--- config.mk ---
export PLATFORM = ihp-sg13g2
export DESIGN_NAME = uart_mem_reader_flat
export DESIGN_NICKNAME = d
export VERILOG_FILES = /design/src/rtl/uart_pkg.sv /design/src/rtl/uart_mem_reader_if.sv /design/src/rtl/uart_mem_reader.sv /design/src/flat_wrapper.sv
export SDC_FILE = /design/constraint.sdc
export NUM_CORES = 1
export LEC_CHECK = 0
export BUFFER_PORTS_ARGS = -buffer_cell sg13g2_buf_2
export CAP_MARGIN = 20
export CORE_MARGIN = 17
export CORE_UTILIZATION = 45
export CTS_CLUSTER_SIZE = 6
export DETAILED_ROUTE_END_ITERATION = 10
export MAX_ROUTING_LAYER = Metal4
export PLACE_DENSITY = 0.72
export SYNTH_ARGS = -nofsm -noshare
export SYNTH_HDL_FRONTEND = slang
export SYNTH_SLANG_ARGS = --single-unit
--- constraint.sdc ---
create_clock -name clk -period 1.55 [get_ports clk]
set_input_delay 0.2325 -clock clk [delete_from_list [all_inputs] [get_ports clk]]
set_output_delay 0.2325 -clock clk [all_outputs]
set_load 0.01 [all_outputs]
--- src/rtl/uart_pkg.sv ---
// Shared constants and types for the UART memory reader slice.
package uart_pkg;

  localparam int ADDR_W = 4;
  localparam int DATA_W = 8;
  localparam int DEPTH  = 16;

  typedef logic [DATA_W-1:0] byte_t;

  typedef enum logic [2:0] {
    ST_IDLE  = 3'd0,
    ST_READ  = 3'd1,
    ST_LATCH = 3'd2,
    ST_SEND  = 3'd3,
    ST_CSUM  = 3'd4
  } rd_state_t;

endpackage

--- src/rtl/uart_mem_reader_if.sv ---
// Memory read port plus transmitter byte handshake between the reader and its peers.
interface uart_mem_reader_if #(
  parameter int ADDR_W = uart_pkg::ADDR_W,
  parameter int DATA_W = uart_pkg::DATA_W
);

  logic [ADDR_W-1:0] addr;
  logic              rd_mem;
  logic [DATA_W-1:0] rd_mem_data;
  logic [DATA_W-1:0] tx_data;
  logic              tx_valid;
  logic              tx_ready;

  modport master (
    output addr, rd_mem, tx_data, tx_valid,
    input  rd_mem_data, tx_ready
  );

  modport slave (
    input  addr, rd_mem, tx_data, tx_valid,
    output rd_mem_data, tx_ready
  );

endinterface

--- src/rtl/uart_mem_reader.sv ---
// Drains a burst of bytes from the register-file memory into the UART TX handshake.
// Optional trailing XOR checksum byte is built in when UART_MEM_RD_CSUM_EN is defined.
module uart_mem_reader
  import uart_pkg::*;
#(
  parameter int ADDR_W = uart_pkg::ADDR_W,
  parameter int DATA_W = uart_pkg::DATA_W,
  parameter int DEPTH  = uart_pkg::DEPTH
) (
  input  logic                clk,
  input  logic                rst,
  input  logic                start,
  input  logic [ADDR_W-1:0]   start_addr,
  input  logic [ADDR_W:0]     len,
  output logic                busy,
  output logic                done,
  uart_mem_reader_if.master   bus
);

  localparam logic [ADDR_W:0]   MAX_LEN  = (ADDR_W+1)'(DEPTH);
  localparam logic [ADDR_W:0]   ONE_LEN  = (ADDR_W+1)'(1);
  localparam logic [ADDR_W:0]   ZERO_LEN = (ADDR_W+1)'(0);
  localparam logic [ADDR_W-1:0] ONE_ADDR = ADDR_W'(1);

  rd_state_t          state_r;
  logic [ADDR_W-1:0]  ptr_r;
  logic [ADDR_W:0]    remaining_r;
  logic [ADDR_W-1:0]  addr_r;
  logic               rd_mem_r;
  logic [DATA_W-1:0]  tx_data_r;
  logic               tx_valid_r;
  logic               busy_r;
  logic               done_r;

  function automatic logic [ADDR_W:0] clamp_len(input logic [ADDR_W:0] req);
    return (req > MAX_LEN) ? MAX_LEN : req;
  endfunction

`ifdef UART_MEM_RD_CSUM_EN
  logic [DATA_W-1:0] csum_r;

  function automatic logic [DATA_W-1:0] csum_next(input logic [DATA_W-1:0] acc,
                                                  input logic [DATA_W-1:0] b);
    return acc ^ b;
  endfunction
`endif

  // Reader FSM; every output is a register so nothing combinational leaves the block.
  always_ff @(posedge clk or posedge rst) begin
    if (rst) begin
      state_r     <= ST_IDLE;
      ptr_r       <= {ADDR_W{1'b0}};
      remaining_r <= ZERO_LEN;
      addr_r      <= {ADDR_W{1'b0}};
      rd_mem_r    <= 1'b0;
      tx_data_r   <= {DATA_W{1'b0}};
      tx_valid_r  <= 1'b0;
      busy_r      <= 1'b0;
      done_r      <= 1'b0;
`ifdef UART_MEM_RD_CSUM_EN
      csum_r      <= {DATA_W{1'b0}};
`endif
    end else begin
      done_r <= 1'b0;
      case (state_r)
        ST_IDLE: begin
          // A zero-length request is dropped without raising busy or done.
          if (start && (len != ZERO_LEN)) begin
            ptr_r       <= start_addr;
            addr_r      <= start_addr;
            remaining_r <= clamp_len(len);
            rd_mem_r    <= 1'b1;
            busy_r      <= 1'b1;
`ifdef UART_MEM_RD_CSUM_EN
            csum_r      <= {DATA_W{1'b0}};
`endif
            state_r     <= ST_READ;
          end else begin
            state_r     <= ST_IDLE;
          end
        end
        ST_READ: begin
          rd_mem_r <= 1'b0;
          state_r  <= ST_LATCH;
        end
        ST_LATCH: begin
          tx_data_r  <= bus.rd_mem_data;
          tx_valid_r <= 1'b1;
          state_r    <= ST_SEND;
        end
        ST_SEND: begin
          if (bus.tx_ready) begin
            remaining_r <= remaining_r - ONE_LEN;
`ifdef UART_MEM_RD_CSUM_EN
            csum_r      <= csum_next(csum_r, tx_data_r);
`endif
            if (remaining_r == ONE_LEN) begin
`ifdef UART_MEM_RD_CSUM_EN
              // Checksum byte goes out next with tx_valid kept high.
              tx_data_r  <= csum_next(csum_r, tx_data_r);
              tx_valid_r <= 1'b1;
              state_r    <= ST_CSUM;
`else
              tx_valid_r <= 1'b0;
              busy_r     <= 1'b0;
              done_r     <= 1'b1;
              state_r    <= ST_IDLE;
`endif
            end else begin
              ptr_r      <= ptr_r + ONE_ADDR;
              addr_r     <= ptr_r + ONE_ADDR;
              rd_mem_r   <= 1'b1;
              tx_valid_r <= 1'b0;
              state_r    <= ST_READ;
            end
          end else begin
            state_r <= ST_SEND;
          end
        end
`ifdef UART_MEM_RD_CSUM_EN
        ST_CSUM: begin
          if (bus.tx_ready) begin
            tx_valid_r <= 1'b0;
            busy_r     <= 1'b0;
            done_r     <= 1'b1;
            state_r    <= ST_IDLE;
          end else begin
            state_r <= ST_CSUM;
          end
        end
`endif
        default: begin
          rd_mem_r   <= 1'b0;
          tx_valid_r <= 1'b0;
          busy_r     <= 1'b0;
          state_r    <= ST_IDLE;
        end
      endcase
    end
  end

  assign bus.addr     = addr_r;
  assign bus.rd_mem   = rd_mem_r;
  assign bus.tx_data  = tx_data_r;
  assign bus.tx_valid = tx_valid_r;
  assign busy         = busy_r;
  assign done         = done_r;

endmodule

--- src/flat_wrapper.sv ---
// flat-port wrapper written by rule: the top's interface ports become plain ports
module uart_mem_reader_flat import uart_pkg::*;
#(
  parameter int ADDR_W = uart_pkg::ADDR_W,
  parameter int DATA_W = uart_pkg::DATA_W,
  parameter int DEPTH  = uart_pkg::DEPTH
)
  (clk, rst, start, start_addr, len, busy, done, bus_addr, bus_rd_mem, bus_tx_data, bus_tx_valid, bus_rd_mem_data, bus_tx_ready);
  uart_mem_reader_if #(.ADDR_W(ADDR_W), .DATA_W(DATA_W)) bus_i ();
  input  logic clk;
  input  logic rst;
  input  logic start;
  input  logic [ADDR_W-1:0] start_addr;
  input  logic [ADDR_W:0] len;
  output logic busy;
  output logic done;
  output wire logic [$bits(bus_i.addr)-1:0] bus_addr;
  output wire logic [$bits(bus_i.rd_mem)-1:0] bus_rd_mem;
  output wire logic [$bits(bus_i.tx_data)-1:0] bus_tx_data;
  output wire logic [$bits(bus_i.tx_valid)-1:0] bus_tx_valid;
  input wire logic [$bits(bus_i.rd_mem_data)-1:0] bus_rd_mem_data;
  input wire logic [$bits(bus_i.tx_ready)-1:0] bus_tx_ready;
  assign bus_addr = bus_i.addr;
  assign bus_rd_mem = bus_i.rd_mem;
  assign bus_tx_data = bus_i.tx_data;
  assign bus_tx_valid = bus_i.tx_valid;
  assign bus_i.rd_mem_data = bus_rd_mem_data;
  assign bus_i.tx_ready = bus_tx_ready;
  uart_mem_reader #(.ADDR_W(ADDR_W), .DATA_W(DATA_W), .DEPTH(DEPTH)) u_core (.clk(clk), .rst(rst), .start(start), .start_addr(start_addr), .len(len), .busy(busy), .done(done), .bus(bus_i));
endmodule
==> flow_metrics.py, run 1 <==
metrics = {
    "run_status": {
        "outcome": "finished clean",
    },
    "synthesis": {
        "synthesis.nets": 136,
        "avgSynthCellArea_sq_um": 17.73,
        "syn_area_sq_um": 2039,
        "ys_warn_count": 1,
        "synth_area_leaders": "dfrbpq_1 55%, mux2_1 7.1%, o21ai_1 6.2%",
        "netlist_instances": 115,
        "ys_ff_latch": 23,
        "synth_top_area_cell": "dfrbpq_1",
        "netlist.area_leader.share_pct": 55.26,
        "yosysSeqAreaShare_pct": 55.26,
        "ys_types": 23,
    },
    "worst_setup_path": {
        "rr_startpoint": "u_core.remaining_r[0]",
        "start_kind": "flip-flop",
        "cpLargestDelayFamily": "compound AO/OA/AOI/OAI gates",
        "r2r_end": "u_core.bus.addr[3]",
        "reg2reg_slack_ns": 0.34,
        "cpPeakStageDelay_ns": 0.35,
        "worst_path_max_delay_cell": "a22oi_1",
        "crit_chain": "nor2b_2 > nand4_1 > a22oi_1 > o21ai_1 > o21ai_1",
        "r2r_cells": 5,
        "path_buf_inv": 0,
        "crit_end": "u_core.bus.addr[3]",
        "critPathArrivalTime_ns": 1.27,
        "crit_required_ns": 1.61,
        "crit_top_cell": "o21ai_1",
        "cp_num_cells": 5,
        "startpoint": "u_core.remaining_r[0]",
        "worst_setup_path_end_kind": "flip-flop",
        "crit_fanout": 8,
        "critical_path_class": "flip-flop to flip-flop",
    },
    "finish": {
        "num_antenna_cells": 0,
        "fin_nets": 181,
        "area_growth_pct": 17.97,
        "drive_gt1_share_pct": 27.67,
    },
    "cts": {
        "path_clk_slew_ns": 0.07,
        "cts-root-buf": "buf_2",
        "clock_sinks": 23,
        "cts_tree": "built",
        "holdBufCountCts": 0,
        "cts_inserted_buffers": 5,
        "cts_buffer_depth": 2,
        "cts_resized": 0,
        "clk_latency_ns": 0.19,
        "htree_levels": 2,
        "post-cts-setup-buffers": 0,
    },
    "placed_design": {
        "gp_congestion": 0.6343,
        "dp_hpwl_um": 3076,
        "portBuffers": 36,
    },
    "sta": {
        "fin_skew_ns": 0.005854,
        "worst-slew-pin-transition_ns": 0.3392,
        "fin_tns_setup_ns": 0,
        "slew-limit-headroom_pct": 86.47,
        "rsz0062_at_grt": "false",
        "period_share_pct": 78.38,
        "timing.fmax_ghz": 0.8231,
        "drv_fanout": 0,
        "setup_viol": 0,
        "hold_viol": 0,
        "slew_viol_final": 0,
        "finalCriticalPeriod_ns": 1.215,
    },
    "drt": {
        "drcViolationCount": 0,
        "route.final.wire_length_um": 3857,
        "via_count": 952,
        "wl_per_cell_um": 24.26,
        "wl_metal3_um": 1861,
        "metal4_wirelength_um": 93,
        "drt_iter0_markers": 80,
        "via_per_inst": 5.987,
        "ant_nets": 0,
        "firstDrtPassIters": 4,
        "metal2_length_um": 1902,
    },
    "flow_run": {
        "max_cap_viol_count": 0,
    },
    "pwr": {
        "ir_drop_mv": 5.150,
        "powerDensity_nw_per_um2": 946.2,
        "leakagePower_nw": 130.2,
        "power_mw": 2.276,
    },
    "grt": {
        "overflow": 0,
        "grt_pass1_vias": 970,
        "grt_max_degree": 9,
        "grt_pass1_wl_um": 6314,
        "grt_antenna_before_repair": 0,
        "track_usage_pct": 7.873,
    },
    "die": {
        "die_h_um": 101.3,
        "design.core.area_sq_um": 4287,
        "dieArea_sq_um": 10270,
        "fp-row-count": 17,
        "dieWidth_um": 101.3,
        "ioPinCount": 37,
        "start_util_pct": 47.57,
        "taps": 0,
    },
    "worst_hold_path": {
        "hp-class": "input pin to flip-flop",
    },
}
==> power breakdown <==
| group | internal [mW] | total (mW) | switching [mW] |
|---|---|---|---|
| clock | 0.0666 | 0.187 | 0.121 |
| sequential | 1.17 | 1.31 | 0.131 |
| combinational | 0.369 | 0.784 | 0.415 |
==> cells in the mapped netlist (all sizes together) <==
master / number
dfrbpq: 23
o21ai: 14
inv: 10
mux2: 8
nand2: 8
a21oi: 7
a22oi: 7
nor2: 7
and2: 5
nand3: 5
buf: 4
nand2b: 4
nor3: 4
nand4: 3
a21o: 2
nor2b: 2
and3: 1
nor4: 1
==> layout by cell type (no fill, tap or decap) <==
master    instances
a21o_1            2
a21oi_1           6
a21oi_2           1
a22oi_1           7
and2_1            5
and3_1            1
buf_1             6
buf_2            41
dfrbpq_1         23
inv_1            11
mux2_1            8
nand2_1           8
nand2b_1          4
nand3_1           5
nand4_1           3
nor2_1            7
nor2b_1           1
nor2b_2           1
nor3_1            4
nor4_2            1
o21ai_1          14
==> layer usage <==
| layer | up-vias | share of wire [%] | GRT usage, % |
|---|---|---|---|
| Metal5 | - | 0 | - |
| Metal2 | 422 | 49 | 14.08 |
| Metal4 | 0 | 2.4 | 0 |
| Metal3 | 26 | 48 | 9.085 |
| Metal1 | 504 | - | - |
==> metrics by stage <==
step                      area, sq um  std cells  setup WS [ns]  hold slack [ns]  utilization, %
after detailed placement         2355        153         0.3121           0.3056           54.93
after CTS                        2406        159         0.3447           0.2079           56.12
after global routing             2406        159         0.1486           0.1951           56.12
after global placement           2355        153         0.3489           0.2791           54.93
final                            2406        159         0.3351           0.2186           56.12
after floorplan                  2039        115         0.5701           0.2772               -
==> kinds of logic after synthesis <==
group	Yosys count	share of synthesized area [%]
simple gates	40	17.71
compound gates	30	14.58
flops	23	55.26
buf+inv	14	5.339
mux	8	7.118
==> worst min-delay path by stage <==
stage | start | end | slack (ns) | cells past startpoint
2_1_floorplan | u_core.remaining_r[4] | u_core.remaining_r[4] | 0.28 | 2
3_3_place_gp | u_core.bus.tx_valid | u_core.bus.tx_valid | 0.28 | 2
3_5_place_dp | u_core.remaining_r[4] | u_core.remaining_r[4] | 0.31 | 2
4_1_cts | bus_tx_ready | u_core.state_r[0] | 0.21 | 2
5_1_grt | bus_tx_ready | u_core.state_r[0] | 0.20 | 2
6_report | bus_tx_ready | u_core.state_r[0] | 0.22 | 2
==> layout make-up <==
cell class,instances,area [sq um]
fillers,241,1882
flip-flops and latches,23,1127
multi-input cells,78,803.8
repair buffers,42,370.1
inverters,10,54.43
clock buffers,5,45.36
clock inverters,1,5.443
==> flip-flops by register name, summed over array words and instances, names as in the netlist <==
register,cells
u_core.done,1
u_core.busy,1
u_core.bus.addr,4
u_core.bus.tx_valid,1
u_core.remaining_r,5
u_core.state_r,2
u_core.bus.rd_mem,1
u_core.bus.tx_data,8
Note: power is estimated with default switching activity, not from simulation.
==> run 2, diff against run 1 <==
Settings changed: PLACE_DENSITY 0.72 to 0.75.
Clock period 1.55 ns to 1.1 ns, I/O delays scaled along.
==> flow_metrics.py, run 2 (synthesis results as in run 1) <==
metrics = {
    "run_status": {
        "outcome": "finished clean",
    },
    "sta": {
        "timing.fmax_ghz": 0.9812,
        "drv_fanout": 0,
        "period_share_pct": 92.65,
        "rsz0062_at_grt": "false",
        "holdWs_ns": 0.1303,
        "worst-slew-pin-transition_ns": 0.2407,
        "finalCriticalPeriod_ns": 1.019,
        "slew-limit-headroom_pct": 90.40,
        "fin_skew_ns": 0.007308,
        "fin_tns_setup_ns": 0,
        "slew_viol_final": 0,
        "hold_viol": 0,
        "setup_viol": 0,
        "fin_ws_ns": 0.08081,
    },
    "worst_setup_path": {
        "path_buf_inv": 2,
        "crit_fanout": 8,
        "rr_startpoint": "u_core.state_r[0]",
        "start_kind": "flip-flop",
        "worst_path_max_delay_cell": "dfrbpq_1",
        "cpLargestDelayFamily": "flip-flops",
        "cpPeakStageDelay_ns": 0.27,
        "crit_top_cell": "and2_1",
        "startpoint": "u_core.state_r[0]",
        "crit_chain": "and2_1 > and2_1 > a22oi_1 > buf_2 > buf_1 > o21ai_1",
        "critPathArrivalTime_ns": 1.09,
        "worst_setup_path_end_kind": "flip-flop",
        "crit_required_ns": 1.17,
        "critical_path_class": "flip-flop to flip-flop",
    },
    "die": {
        "ioPinCount": 37,
        "design.core.area_sq_um": 4287,
        "start_util_pct": 47.57,
        "die_h_um": 101.3,
        "taps": 0,
        "fp-row-count": 17,
        "dieArea_sq_um": 10270,
        "dieWidth_um": 101.3,
    },
    "placed_design": {
        "pre_cts_ws_ns": 0.01891,
        "gp_congestion": 0.6554,
        "dp_hpwl_um": 2992,
        "portBuffers": 36,
    },
    "cts": {
        "cts_inserted_buffers": 5,
        "clock_sinks": 23,
        "htree_levels": 2,
        "cts_resized": 0,
        "path_clk_slew_ns": 0.07,
        "clk_latency_ns": 0.20,
        "cts_buffer_depth": 2,
        "cts-root-buf": "buf_2",
        "cts_tree": "built",
    },
    "worst_hold_path": {
        "min_from": "bus_tx_ready",
        "hp-class": "input pin to flip-flop",
    },
    "finish": {
        "largest_register_ffs": 8,
        "layout_common_cells": "44 x buf_2, 23 x dfrbpq_1, 14 x o21ai_1",
        "utilization_pct": 57.26,
        "fin_nets": 187,
        "num_antenna_cells": 0,
        "n_fill_cell": 255,
        "area_growth_pct": 20.37,
        "final_common_cell": "buf_2",
        "drive_gt1_share_pct": 28.48,
    },
    "pwr": {
        "leakagePower_nw": 124.0,
        "powerDensity_nw_per_um2": 1316,
        "ir_drop_mv": 9.143,
    },
    "drt": {
        "drcViolationCount": 0,
        "wl_per_cell_um": 22.48,
        "drt_iter0_markers": 47,
        "route.final.wire_length_um": 3709,
        "via_count": 952,
        "ant_nets": 0,
        "firstDrtPassIters": 4,
        "via_per_inst": 5.770,
    },
    "grt": {
        "overflow": 0,
        "grt_pass1_wl_um": 6199,
        "grt_antenna_before_repair": 0,
        "track_usage_pct": 7.593,
        "grt_pass1_vias": 999,
        "grt_max_degree": 9,
    },
    "flow_run": {
        "max_cap_viol_count": 0,
    },
}
run 2: report_power, final:
part | internal, mW | total (mW) | switching, mW
combinational | 0.554 | 1.13 | 0.575
clock | 0.0937 | 0.261 | 0.167
sequential | 1.66 | 1.84 | 0.185
run 2: routing by layer:
metal | vias up | track usage [%] | wire length, um
Metal1 | 520 | - | -
Metal2 | 414 | 12.81 | 1769
Metal3 | 18 | 9.222 | 1865
Metal4 | 0 | 0.1418 | 74
Metal5 | - | - | 0
run 2: per-stage QoR:
stage | total power [mW] | instances | area, sq um
after floorplan | 2.616 | 115 | 2039
after CTS | 3.239 | 164 | 2446
after global placement | 2.942 | 158 | 2395
after detailed placement | 2.986 | 158 | 2395
final | 3.230 | 165 | 2455
after global routing | 3.433 | 165 | 2455
run 2: final cells by class:
type,count,area (sq um),area share [%]
inverters,10,54.43,2.217
clock buffers,5,45.36,1.848
flip-flops and latches,23,1127,45.90
clock inverters,1,5.443,0.2217
multi-input cells,78,803.8,32.74
repair buffers,48,419.1,17.07
run 2: path summary, 6_finish.rpt:
| check | end | cells past startpoint | slack, ns |
|---|---|---|---|
| setup / recovery | u_core.bus.addr[1] | 6 | 0.08 |
| hold / removal | u_core.state_r[0] | 2 | 0.13 |
| setup reg to reg | u_core.bus.addr[1] | 6 | 0.08 |
| hold reg to reg | u_core.bus.tx_valid | 2 | 0.30 |
| max in group asynchronous | u_core.busy | 3 | 0.57 |
| min in group asynchronous | u_core.bus.tx_data[3] | 2 | 0.24 |
run 2: timing repair:
item	in CTS	in global routing
setup buffers	0	1
setup endpoints to repair	0	4
hold buffers	0	0
